`src/rtl/dram_responder_pkg.sv`:
```
// Shared definitions for the data-memory responder: funct3 codes, FSM states
// and the load lane-extract helper.
package dram_responder_pkg;

  typedef enum logic [1:0] {
    S_IDLE  = 2'd0,
    S_ISSUE = 2'd1,
    S_WAIT  = 2'd2,
    S_DONE  = 2'd3
  } state_e;

  localparam logic [2:0] F3_B  = 3'b000;
  localparam logic [2:0] F3_H  = 3'b001;
  localparam logic [2:0] F3_W  = 3'b010;
  localparam logic [2:0] F3_BU = 3'b100;
  localparam logic [2:0] F3_HU = 3'b101;

  // Legal size code and natural alignment for that size.
  function automatic logic req_legal(input logic [2:0] ctrl, input logic [1:0] off);
    case (ctrl)
      F3_B, F3_BU: req_legal = 1'b1;
      F3_H, F3_HU: req_legal = ~off[0];
      F3_W:        req_legal = (off == 2'b00);
      default:     req_legal = 1'b0;
    endcase
  endfunction

  function automatic logic [31:0] lane_extract(input logic [31:0] word,
                                               input logic [1:0]  off,
                                               input logic [2:0]  ctrl);
    logic [7:0]  b;
    logic [15:0] h;
    b = word[{off, 3'b000} +: 8];
    h = off[1] ? word[31:16] : word[15:0];
    case (ctrl)
      F3_B:    lane_extract = {{24{b[7]}}, b};
      F3_BU:   lane_extract = {24'd0, b};
      F3_H:    lane_extract = {{16{h[15]}}, h};
      F3_HU:   lane_extract = {16'd0, h};
      default: lane_extract = word;
    endcase
  endfunction

endpackage

```
`src/rtl/dram_responder_lane.sv`:
```
// Combinational byte-lane logic: load extract/extend and store replicate/mask.
module dram_responder_lane
  import dram_responder_pkg::*;
(
  input  logic [1:0]  off,
  input  logic [2:0]  ctrl,
  input  logic [31:0] wdata,
  input  logic [31:0] rdata,
  output logic [31:0] load_data,
  output logic [31:0] store_data,
  output logic [3:0]  wmask
);

  always_comb begin
    load_data = lane_extract(rdata, off, ctrl);
    case (ctrl[1:0])
      2'b00: begin
        store_data = {4{wdata[7:0]}};
        wmask      = 4'b0001 << off;
      end
      2'b01: begin
        store_data = {2{wdata[15:0]}};
        wmask      = 4'b0011 << {off[1], 1'b0};
      end
      default: begin
        store_data = wdata;
        wmask      = 4'b1111;
      end
    endcase
  end

endmodule

```
`src/rtl/dram_responder.sv`:
```
// CPU-side load/store responder in front of a word-addressed backing memory,
// with alignment checking, timeout abort and a sticky per-request error flag.
module dram_responder
  import dram_responder_pkg::*;
#(
  parameter int TIMEOUT_CYC = 1024,
  parameter int MEM_AW      = 30
) (
  input  logic              CLK,
  input  logic              RST,
  input  logic [31:0]       w_dram_addr,
  input  logic [31:0]       w_dram_wdata,
  input  logic [2:0]        w_dram_ctrl,
  input  logic              w_dram_le,
  input  logic              w_dram_we_t,
  output logic              w_dram_busy,
  output logic [31:0]       w_dram_odata,
  output logic              w_dram_err,
  output logic              mem_req,
  output logic              mem_we,
  output logic [MEM_AW-1:0] mem_addr,
  output logic [31:0]       mem_wdata,
  output logic [3:0]        mem_wmask,
  input  logic              mem_ack,
  input  logic [31:0]       mem_rdata,
  output logic [1:0]        dbg_state
);

  localparam logic [15:0] CNT_LAST = 16'(TIMEOUT_CYC - 1);

  state_e      state_q, state_d;
  logic        busy_q, busy_d;
  logic        err_q, err_d;
  logic        pend_q, pend_d;
  logic        req_q, req_d;
  logic        we_q, we_d;
  logic [31:0] addr_q, addr_d;
  logic [31:0] wdata_q, wdata_d;
  logic [2:0]  ctrl_q, ctrl_d;
  logic [31:0] odata_q, odata_d;
  logic [15:0] cnt_q, cnt_d;

  logic        strobe;
  logic [31:0] lane_load, lane_store;
  logic [3:0]  lane_mask;

  assign strobe = w_dram_le | w_dram_we_t;

  dram_responder_lane u_lane (
    .off        (addr_q[1:0]),
    .ctrl       (ctrl_q),
    .wdata      (wdata_q),
    .rdata      (mem_rdata),
    .load_data  (lane_load),
    .store_data (lane_store),
    .wmask      (lane_mask)
  );

  // Memory handshake: mem_req is held with all fields stable until the cycle
  // mem_ack is sampled high; any mem_ack seen outside ISSUE/WAIT is discarded.
  always_comb begin
    state_d = state_q;
    busy_d  = busy_q;
    err_d   = err_q;
    pend_d  = pend_q;
    req_d   = req_q;
    we_d    = we_q;
    addr_d  = addr_q;
    wdata_d = wdata_q;
    ctrl_d  = ctrl_q;
    odata_d = odata_q;
    cnt_d   = cnt_q;
    case (state_q)
      S_IDLE: begin
        if (strobe) begin
          addr_d  = w_dram_addr;
          wdata_d = w_dram_wdata;
          ctrl_d  = w_dram_ctrl;
          req_d   = req_legal(w_dram_ctrl, w_dram_addr[1:0]);
          we_d    = w_dram_we_t & req_legal(w_dram_ctrl, w_dram_addr[1:0]);
          busy_d  = 1'b1;
          err_d   = 1'b0;
          pend_d  = w_dram_le & w_dram_we_t;
          state_d = S_ISSUE;
        end
      end
      S_ISSUE: begin
        cnt_d = '0;
        if (!req_q) begin
          pend_d  = 1'b1;
          state_d = S_DONE;
        end else if (mem_ack) begin
          req_d   = 1'b0;
          if (!we_q) odata_d = lane_load;
          state_d = S_DONE;
        end else begin
          state_d = S_WAIT;
        end
      end
      S_WAIT: begin
        if (mem_ack) begin
          req_d   = 1'b0;
          if (!we_q) odata_d = lane_load;
          state_d = S_DONE;
        end else if (cnt_q == CNT_LAST) begin
          req_d   = 1'b0;
          pend_d  = 1'b1;
          state_d = S_DONE;
        end else begin
          cnt_d = cnt_q + 16'd1;
        end
      end
      S_DONE: begin
        busy_d  = 1'b0;
        err_d   = pend_q | strobe;
        pend_d  = 1'b0;
        state_d = S_IDLE;
      end
      default: state_d = S_IDLE;
    endcase
    // A strobe while busy is dropped but remembered as an error.
    if (busy_q && strobe && state_q != S_DONE) pend_d = 1'b1;
  end

  always_ff @(posedge CLK or posedge RST) begin
    if (RST) begin
      state_q <= S_IDLE;
      busy_q  <= 1'b0;
      err_q   <= 1'b0;
      pend_q  <= 1'b0;
      req_q   <= 1'b0;
      we_q    <= 1'b0;
      addr_q  <= '0;
      wdata_q <= '0;
      ctrl_q  <= '0;
      odata_q <= '0;
      cnt_q   <= '0;
    end else begin
      state_q <= state_d;
      busy_q  <= busy_d;
      err_q   <= err_d;
      pend_q  <= pend_d;
      req_q   <= req_d;
      we_q    <= we_d;
      addr_q  <= addr_d;
      wdata_q <= wdata_d;
      ctrl_q  <= ctrl_d;
      odata_q <= odata_d;
      cnt_q   <= cnt_d;
    end
  end

  assign w_dram_busy  = busy_q;
  assign w_dram_odata = odata_q;
  assign w_dram_err   = err_q;
  assign mem_req      = req_q;
  assign mem_we       = we_q;
  assign mem_addr     = addr_q[MEM_AW+1:2];
  assign mem_wdata    = lane_store;
  assign mem_wmask    = we_q ? lane_mask : 4'b0000;
  assign dbg_state    = state_q;

endmodule

```
`config.mk`:
```
export PLATFORM = ihp-sg13g2
export DESIGN_NAME = dram_responder
export DESIGN_NICKNAME = d
export VERILOG_FILES = /design/src/rtl/dram_responder_pkg.sv /design/src/rtl/dram_responder_lane.sv /design/src/rtl/dram_responder.sv
export SDC_FILE = /design/constraint.sdc
export NUM_CORES = 1
export LEC_CHECK = 0
export BUFFER_PORTS_ARGS = -buffer_cell sg13g2_buf_2
export CORE_ASPECT_RATIO = 0.75
export CORE_MARGIN = 22
export CORE_UTILIZATION = 44
export DETAILED_ROUTE_END_ITERATION = 8
export GPL_TIMING_DRIVEN = 0
export PLACE_DENSITY = 0.76
export SYNTH_ARGS = -nofsm -noshare
export SYNTH_HDL_FRONTEND = slang
export SYNTH_HIERARCHICAL = 1
export SYNTH_SLANG_ARGS = --single-unit
```
`constraint.sdc`:
```
create_clock -name CLK -period 3.4 [get_ports CLK]
set_input_delay 0.51 -clock CLK [delete_from_list [all_inputs] [get_ports CLK]]
set_output_delay 0.51 -clock CLK [all_outputs]
set_load 0.05 [all_outputs]
```
# [Yosys cells after proc, flatten, opt, wreduce, memory -nomap -nowiden]
# Cells that the tools add are included.
[classes] div_mod_pow=0 shift=3 n_bitwise=5 reduce_logical=19 mul=0 mux=36 eq_ne=22 order_cmp=0 addsub=1
[op_table] operator="$pmux 32 s2" count=2
[op_table] operator="$pmux 32 s4" count=1
[op_table] operator="$mux 32" count=3
[op_table] operator="$mux 16" count=3
[op_table] operator="$pmux 16 s2" count=1
[op_table] operator="$shiftx 32x6->8" count=1
[op_table] operator="$add 16x1->16 const B" count=1
[op_table] operator="$eq 16x10->1 const B" count=1
[op_table] operator="$mux 1" count=15
[op_table] operator="$ne 3x3->1 const B" count=5
[op_table] operator="$eq 3x3->1 const B" count=4
[op_table] operator="$ne 2x2->1 const B" count=5
[op_table] operator="$pmux 2 s4" count=1
[op_table] operator="$pmux 4 s2" count=1
[op_table] operator="$reduce_and 2->1" count=4
[op_table] operator="$eq 3x1->1 const B" count=2
[op_table] operator="$logic_not 2->1" count=3
[op_table] operator="$logic_not 3->1" count=2
[op_table] operator="$mux 2" count=3
[op_table] operator="$pmux 1 s3" count=2
[op_table] operator="$reduce_and 3->1" count=2
[op_table] operator="$eq 2x1->1 const B" count=2
[op_table] operator="$eq 2x2->1 const B" count=2
[op_table] operator="$mux 4" count=1
[op_table] operator="other kinds (13)" count=19
[totals] register_bits=122 input_bits=104 latch_bits=0 word_cells=97 output_inout_bits=104 mem_bits_rw=0 mem_bits_ro=0 memories=0

# [Depth between registers and ports, before layout]
# Gate-level depths: netlist of run 1.
[depth] depth_word=6 ltp_mapped=7 ltp_nobuf=5

# [Cells and area by module]
# The synthesis of run 1 kept the hierarchy.
[modules_own_cells] module="dram_responder" seq_area_each_um2=5976.6 area_each_um2=9697.9 instances=1 cells_per_inst=407
[modules_own_cells] module="dram_responder_lane" seq_area_each_um2=0.0 area_each_um2=1926.3 instances=1 cells_per_inst=193

# [Worst setup path after synthesis of run 1]
# Ideal clock, no wire load.
[synth_path] kind="register to output" start="register ctrl_q[0]" end="output port mem_wdata[29]" arrival_ns=0.982 required_time_ns=2.890 n_path_buf=2 path_slack_ns=1.908 stages_incl_launch_ff=5 cell_sequence="dfrbpq_1 -> buf_1 -> buf_2 -> a21oi_1 -> o21ai_1"
[synth_between] elab_chain_len=2 elab_cells_between_ends=3 classes_between="1 x eq/ne; 1 x mux; 1 x reduce/logical"
[synth_rtl] element="from (decl)" line="dram_responder.sv:39" source="logic [2:0] ctrl_q, ctrl_d;"
[synth_rtl] element="from (signal assigned)" line="dram_responder.sv:147" source="ctrl_q <= ctrl_d;"
[synth_rtl] element="$eq 2x1->1 or $logic_not 2->1 (tied branches)" line="dram_responder_lane.sv:16" source="case (ctrl[1:0])"
[synth_rtl] element="$pmux 32 s2 (*)" line="dram_responder_lane.sv:16"
[synth_rtl] element="to (decl)" line="dram_responder.sv:22" source="output logic [31:0] mem_wdata,"
# Mark *: on every way between the ends. The rest lies on a longest branch, timed or not.

# [Worst setup path in the final report of run 1]
[layout_path] start="register ctrl_q[1]" end="output port mem_wmask[1]"
[layout_between] elab_chain_len=3 elab_cells_between_ends=4 classes_between="1 x eq/ne; 2 x mux; 1 x reduce/logical"
[layout_rtl] element="$eq 2x1->1 or $logic_not 2->1 (tied branches)" line="dram_responder_lane.sv:16"
[layout_rtl] element="$pmux 4 s2 (*)" line="dram_responder_lane.sv:16"
[layout_rtl] element="via lane_mask[1]" line="dram_responder.sv:45" source="logic [3:0] lane_mask;"
[layout_rtl] element="$mux 4 (*)" line="dram_responder.sv:160" source="assign mem_wmask = we_q ? lane_mask : 4'b0000;"
[layout_rtl] element="to (decl)" line="dram_responder.sv:23" source="output logic [3:0] mem_wmask,"
# Mark *: on every way through the listed nets, which the timed path passes. The rest lies on a longest branch.

==> reports/qor.txt, run 1 <==
Metal3 wire length = 13.7 mm
Failing checks = max-fanout violations
HPWL after DPL = 23.4 mm
DIE WIDTH = 232 microns
Core outline area = 26200 sq um
Cts bufs inserted = 49
Most frequent cells in the layout = buf_2, mux2_1, dfrbpq_1
RR Endpoint = wdata_q[8]
Final Slew Violations = 0
Io pins = 208
Dpl cell area = 13900 sq um
Fin area = 15400 sq um
DRC = 0
Clock sink total = 122
Detailed-route via count = 5249
Critical Path RT = 2.89 ns
H-tree lvl count = 5
First-pass GRT wire length = 42.9 mm
Routed length on Metal2 = 15.1 mm
Crit path max fanout = 8
Synth area leader = dfrbpq_1
Primary FF master, synth = dfrbpq_1
Seq cells post-synth = 122
Post-place setup slack = 1.29 ns
Initial antenna violation count = 0
Netlist Area Pre-Place = 11600 sq um
Slew of the pin with the lowest slew margin = 0.342 ns
Synth warn = 4
Post-CTS Setup Inserts = 0
Area Growth Syn to Fin = 32.7%
Clk slew on worst S/H paths = 0.02 ns
Final hold slack = 0.310 ns
Fill cell count = 1391
Beginning of the worst register-to-register path = dbg_state[1]
Hold_sp = cnt_q[1]
Pleak = 791 nW
CTS root buffer = buf_8
Latest clock arrival within the worst-skew pair = 0.37 ns
Max_slew headroom = 86.3%
Startpoint types = register
Yosys top cell area share = 51.4%
Element type at the critical path end = output pin
# Taps = 0
Number of max-fanout violations in the final report = 1
CTS Hold Bufs = 0
RSZ-0062 raised after global routing = false
Gpl congestion = 0.593
Critical path class = register to output pin
Final WL = 29.1 mm
CTS tree = built
IO buf count = 207
PwrDens = 566 nW/um^2
Avg Cell Area, Syn = 19.4 sq um
Vias in the first global route = 5700
Fin nets = 1015
Cell count after synthesis = 600
Fmax = 434 MHz
Syn nets = 704
Clock Skew = 0.0138 ns
Hold Crit Depth = 2
Hold Fails Final Rpt = 0
GRT Total Usage = 9.00%
CTS resizes = 0
Part of the Yosys area used for sequential elements = 51.4%
WP data arrival = 1.79 ns
Synth cell types = 34
Most common cell after layout, fill and taps aside = buf_2
Post-DR vias/cell = 5.74
Initial Util = 44.4%
R2R depth = 9
1st-pass router iterations = 4
Hold Path Sink = cnt_q[1]
Avg WL per Cell = 31.8 microns
Top cells by area, synth = dfrbpq_1, mux2_1, o21ai_1
Worst hold path type = register to register
Tcrit/Tclk final = 67.7%
WL Metal4 = 310 microns
Final worst setup slack = 1.10 ns
Run status = complete, but fails checks
# setup viols final = 0
Die Height = 185 microns
# rows = 37
Total of max-cap violations = 0
Grt ovf = 0
Fin crit period = 2.30 ns
Clk buf depth = 3
VDD IR max = 9.24 mV
# diodes = 0
DR iter-0 viols = 258
Share of layout cells above drive strength 1 = 32.2%
Largest net degree at the start of global routing = 17
Antenna viol nets, final = 0
Reg-to-reg slack, setup = 1.42 ns
Die area = 42800 sq um
-- critical path: stages (launching register included) --
cell,delay (ns)
dfrbpq_1,0.20
buf_4,0.11
buf_1,0.19
inv_1,0.08
buf_2,0.10
buf_1,0.15
buf_2,0.12
buf_1,0.16
o21ai_1,0.07
and2_1,0.11
buf_2,0.15
-- Yosys cell counts, types with 4 or more instances --
cell type  instances
nor2_1            37
nor2b_1           28
inv_1             14
nor3_1            10
nand2_1           39
a21o_1            17
and2_1             8
buf_8             11
mux2_1           130
nand3_1            4
a22oi_1           19
a21oi_1           21
o21ai_1           41
nor2b_2            4
nand4_1            4
buf_1             48
buf_2             12
dfrbpq_1         122
-- sequential cells by signal (all words and copies together) (netlist names) --
register,cells
addr_q,32
w_dram_odata,32
wdata_q,32
cnt_q,16
ctrl_q,3
dbg_state,2
mem_req,1
mem_we,1
pend_q,1
w_dram_busy,1
w_dram_err,1
-- where the power goes --
part,switching [mW],internal (mW)
logic,2.22,1.46
clock network,0.549,1.40
registers,0.273,2.83
-- layer usage --
layer   global-route usage, %  vias to the layer above  share of wire [%]
Metal4                      0                        0                1.1
Metal1                      -                     2792                  -
Metal2                   21.5                     2402                 52
Metal3                   15.2                       55                 47
Metal5                      0                        -                  0
-- cell families after synthesis --
kind of cell	after synthesis	share of synthesized area (%)
flops	122	51.4
buf+inv	89	7.26
mux	130	20.3
compound gates	102	8.97
simple gates	157	12.1
-- worst max path at each step --
stage	startpoint	to	slack, ns	cells past startpoint
floorplan	RST	addr_q[0]	0.59	1
global placement	RST	w_dram_odata[16]	-0.30	2
detailed placement	w_dram_we_t	wdata_q[4]	1.29	9
CTS	ctrl_q[1]	mem_wmask[1]	1.05	10
global route	ctrl_q[1]	mem_wmask[2]	0.95	10
finish	ctrl_q[1]	mem_wmask[1]	1.10	10
-- stage by stage --
stage	setup TNS [ns]	total power, mW	cells	utilization, %
final	0	8.73	915	58.9
after global routing	0	9.11	915	58.9
after CTS	0	8.77	915	58.9
after detailed placement	0	6.81	860	53.0
after global placement	-30.47	6.67	807	51.6
after floorplan	0	5.71	600	-
-- layout make-up --
| type | instances | area [sq um] | share of cell area (%) |
|---|---|---|---|
| Clock inverter | 6 | 32.7 | 0.212 |
| Clock buffer | 49 | 1500 | 9.75 |
| Inverter | 15 | 83.5 | 0.541 |
| Multi-Input combinational cell | 389 | 4800 | 31.1 |
| Sequential cell | 122 | 5980 | 38.7 |
| Timing Repair Buffer | 260 | 2260 | 14.7 |
| Buffer | 74 | 760 | 4.93 |
Note: power is estimated with default switching activity, not from simulation.
==> inputs of run 2 (changes only) <==
Settings changed: ABC_AREA set to 1, PLACE_DENSITY 0.76 to 0.77.
Clock period 3.4 ns to 2.25 ns, I/O delays scaled along.
==> reports/qor.txt, run 2 <==
Final core utilization = 59.5%
HPWL after DPL = 22.9 mm
Initial Util = 44.4%
Most common cell after layout, fill and taps aside = buf_2
Number of max-fanout violations in the final report = 1
Slowest cell on crit path = buf_1
Overall Power = 12.8 mW
DIE WIDTH = 227 microns
Critical path depth = 9
Fill cell count = 1301
Detailed-route via count = 5262
Most common cell in the netlist = nand2_1
CTS resizes = 0
Crit-path leading delay family = buffers and inverters
Grt ovf = 0
Cell count after synthesis = 629
# rows = 36
R2R depth = 13
# Taps = 0
Most frequent cells in the layout = buf_2, nand2_1, dfrbpq_1
Primary FF master, synth = dfrbpq_1
Pleak = 747 nW
Largest net degree at the start of global routing = 17
# diodes = 0
Hold Crit Depth = 2
Startpoint types = register
Element type at the critical path end = output pin
Clock sink total = 122
Synth warn = 4
DR iter-0 viols = 239
Fin crit period = 1.96 ns
RSZ-0062 raised after global routing = false
Max_slew headroom = 85.1%
Post-DR vias/cell = 5.62
Hold Fails Final Rpt = 0
VDD IR max = 20.4 mV
Final WL = 28.3 mm
Die Height = 181 microns
Part of the Yosys area used for sequential elements = 54.1%
Critical path class = register to output pin
Register area = 5980 sq um
Total of max-cap violations = 0
# setup viols final = 0
Core outline area = 24900 sq um
Antenna viol nets, final = 0
Clk slew on worst S/H paths = 0.02 ns
Avg WL per Cell = 30.3 microns
Post-synth top cells = nand2_1, dfrbpq_1, mux2_1, nand3_1, inv_1
Slowest stage delay, CP = 0.21 ns
CP bufs+invs = 6
Final hold slack = 0.164 ns
Setup tns final = 0 ns
Post-CTS Setup Inserts = 0
Clock Skew = 0.0109 ns
Avg Cell Area, Syn = 17.6 sq um
H-tree lvl count = 5
Area Growth Syn to Fin = 33.9%
Failing checks = max-fanout violations
Slew of the pin with the lowest slew margin = 0.373 ns
Critical Path RT = 1.91 ns
Netlist Area Pre-Place = 11100 sq um
Final Slew Violations = 0
Crit path max fanout = 8
IO buf count = 207
Cell breakdown of the critical path = buf_8 > inv_1 > nand2_1 > inv_1 > buf_1 > buf_1 > nand2_1 > o21ai_1 > buf_2
Share of layout cells above drive strength 1 = 30.5%
Top cells by area, synth = dfrbpq_1, mux2_1, nand2_1
Initial antenna violation count = 0
Synth area leader = dfrbpq_1
Die area = 41200 sq um
Seq cells post-synth = 122
First-pass GRT wire length = 41.7 mm
CTS tree = built
Syn nets = 733
Fin area = 14800 sq um
Latest clock arrival within the worst-skew pair = 0.37 ns
Cts bufs inserted = 49
Area of the multi-input gates = 4260 sq um
CTS Hold Bufs = 0
1st-pass router iterations = 4
CTS root buffer = buf_8
WP data arrival = 1.63 ns
Io pins = 208
Synth cell types = 26
DRC = 0
Dpl cell area = 13300 sq um
Vias in the first global route = 5527
GRT Total Usage = 9.11%
Yosys top cell area share = 54.1%
Fmax = 509 MHz
Gpl congestion = 0.595
Worst hold path type = primary input to register
Fin nets = 1037
PwrDens = 862 nW/um^2
Run status = complete, but fails checks
Tcrit/Tclk final = 87.3%
Clk buf depth = 3
run 2: cell types whose count changed after synthesis, moves of 20 or more:
cell     delta
nor2_1     -20
nand2_1    +98
nor2b_1    -21
mux2_1     -26
inv_1      +39
nand3_1    +52
run 2: layer usage:
metal	global-route usage [%]	share of wire [%]	vias to the layer above	routed length, microns
Metal1	-	-	2746	-
Metal2	21.5	50	2409	14100
Metal3	15.5	48	107	13500
Metal4	0.0639	2.6	0	732
Metal5	0	0	-	0
run 2: area by class of cell:
type,count,area share (%)
inverter,54,2.03
clock inverter,6,0.221
buffer,63,3.49
clock buffer,49,10.2
timing repair buffer,253,14.9
sequential,122,40.4
multi-input combinational,390,28.8
run 2: stage by stage:
stage,cells,worst slack [ns]
floorplan,629,0.634
global placement,836,0.100
detailed placement,882,0.486
CTS,937,0.284
global route,937,0.150
finish,937,0.286
run 2: path summary, 6_finish.rpt:
kind                                       from  slack (ns)               end
worst min register to register         cnt_q[2]        0.28          cnt_q[2]
min in group asynchronous                   RST        0.55  w_dram_odata[24]
worst max register to register        ctrl_q[1]        0.45  w_dram_odata[30]
max in group asynchronous                   RST        1.02         addr_q[4]
worst max-delay path                  ctrl_q[1]        0.29     mem_wdata[13]
worst min-delay path            w_dram_addr[19]        0.16        addr_q[19]
run 2: cells by family (layout without fill, tap and decap cells):
kind of cell | count (synthesis) | count (layout) | share of synthesized area [%]
buffers and inverters | 117 | 425 | 7.38
AND/OR/NAND/NOR | 244 | 244 | 17.9
multiplexers | 104 | 104 | 17.1
flip-flops | 122 | 122 | 54.1
AO/OA/AOI/OAI | 42 | 42 | 3.59
run 2: power by group:
part	internal, mW	switching, mW
Sequential	4.27	0.379
Combinational	1.87	3.28
Clock	2.11	0.849
Total	8.26	4.51
==> inputs of run 3 (changes only) <==
Settings changed: PLACE_DENSITY 0.77 to 0.71.
Clock period 2.25 ns to 2.05 ns, I/O delays scaled along.
==> reports/qor.txt, run 3 (synthesized netlist as in run 2, its figures left out) <==
WP data arrival = 1.60 ns
1st-pass router iterations = 4
# diodes = 0
Die area = 41200 sq um
Startpoint types = register
Io pins = 208
Die Height = 181 microns
Largest net degree at the start of global routing = 17
DRC = 0
Dpl cell area = 13300 sq um
Latest clock arrival within the worst-skew pair = 0.37 ns
Worst hold path type = primary input to register
PwrDens = 944 nW/um^2
Slew of the pin with the lowest slew margin = 0.382 ns
Grt ovf = 0
Most frequent cells in the layout = buf_2, nand2_1, dfrbpq_1
Slowest stage delay, CP = 0.24 ns
Tcrit/Tclk final = 92.8%
Share of layout cells above drive strength 1 = 30.7%
Clock Skew = 0.0143 ns
RSZ-0062 raised after global routing = false
Initial antenna violation count = 0
Max_slew headroom = 84.8%
Final WL = 28.1 mm
Final Slew Violations = 0
Detailed-route via count = 5234
DIE WIDTH = 227 microns
Post-DR vias/cell = 5.58
Cts bufs inserted = 49
CTS Hold Bufs = 0
Gpl congestion = 0.572
Final worst setup slack = 0.147 ns
Clock sink total = 122
Core outline area = 24900 sq um
Slowest cell on crit path = buf_1
Critical Path RT = 1.74 ns
Crit path max fanout = 8
Fin nets = 1038
IO buf count = 207
Fmax = 525 MHz
# rows = 36
CTS root buffer = buf_8
HPWL after DPL = 22.3 mm
Avg WL per Cell = 30.0 microns
Initial Util = 44.4%
Most common cell after layout, fill and taps aside = buf_2
Crit-path leading delay family = buffers and inverters
Fin crit period = 1.90 ns
# setup viols final = 0
Clk buf depth = 3
Number of max-fanout violations in the final report = 1
Total of max-cap violations = 0
Critical path class = register to output pin
Post-place setup slack = 0.227 ns
# Taps = 0
Pleak = 746 nW
CP bufs+invs = 6
Final hold slack = 0.137 ns
Failing checks = max-fanout violations
Vias in the first global route = 5589
Hold Fails Final Rpt = 0
Element type at the critical path end = output pin
GRT Total Usage = 8.99%
Cell breakdown of the critical path = buf_8 > inv_1 > nand2_1 > inv_1 > buf_1 > buf_1 > o21ai_1 > buf_2
CTS tree = built
VDD IR max = 14.3 mV
Post-CTS Setup Inserts = 0
Area Growth Syn to Fin = 34.0%
Fin area = 14800 sq um
H-tree lvl count = 5
CTS resizes = 0
Antenna viol nets, final = 0
Run status = complete, but fails checks
First-pass GRT wire length = 41.4 mm
Clk slew on worst S/H paths = 0.02 ns
DR iter-0 viols = 228
==> run 3: cell count changes in the layout (fill, tap and decap cells not counted), sizes merged <==
cell,previous run,this run
buf,365,366
==> run 3: per-layer routing <==
metal	part of all wire (%)	wire length (microns)	track usage, %
Metal5	0	0	0
Metal4	1.5	414	0.0426
Metal3	47	13100	15.1
Metal2	52	14600	21.4
==> run 3: worst register-to-register path, delay by kind of cell (launching register included) <==
family | cells | stage delay (ns)
buf+inv | 6 | 0.78
simple gates | 6 | 0.59
mux | 1 | 0.11
flops | 1 | 0.19
==> run 3: worst paths after layout <==
| kind | end | cells past startpoint | start | slack (ns) |
|---|---|---|---|---|
| min in group asynchronous | wdata_q[28] | 4 | RST | 0.50 |
| worst max-delay path | mem_wdata[10] | 8 | ctrl_q[1] | 0.15 |
| worst max register to register | w_dram_odata[23] | 13 | ctrl_q[1] | 0.29 |
| worst min-delay path | wdata_q[2] | 2 | w_dram_wdata[2] | 0.14 |
| max in group asynchronous | w_dram_odata[24] | 6 | RST | 0.94 |
| worst min register to register | cnt_q[2] | 2 | cnt_q[2] | 0.29 |
==> run 3: layout make-up <==
cell class | instances | area [sq um]
clock inverters | 6 | 32.7
plain buffers | 63 | 517
flip-flops and latches | 122 | 5980
clock buffers | 49 | 1500
multi-input cells | 390 | 4260
inverters | 54 | 301
fillers | 1302 | 10100
repair buffers | 254 | 2220
==> run 3: metrics by stage <==
| step | power [mW] | utilization, % | setup TNS (ns) | std cells |
|---|---|---|---|---|
| 2_1_floorplan | 9.04 | - | 0 | 629 |
| 3_3_place_gp | 10.6 | 52.0 | -1.65 | 836 |
| 3_5_place_dp | 10.8 | 53.4 | 0 | 883 |
| 4_1_cts | 14.1 | 59.5 | 0 | 938 |
| 5_1_grt | 14.6 | 59.5 | 0 | 938 |
| 6_report | 14.0 | 59.5 | 0 | 938 |
==> run 3: power by group <==
part	internal [mW]	switching, mW
Clock	2.32	0.924
Sequential	4.69	0.412
Combinational	2.06	3.58
Total	9.07	4.92
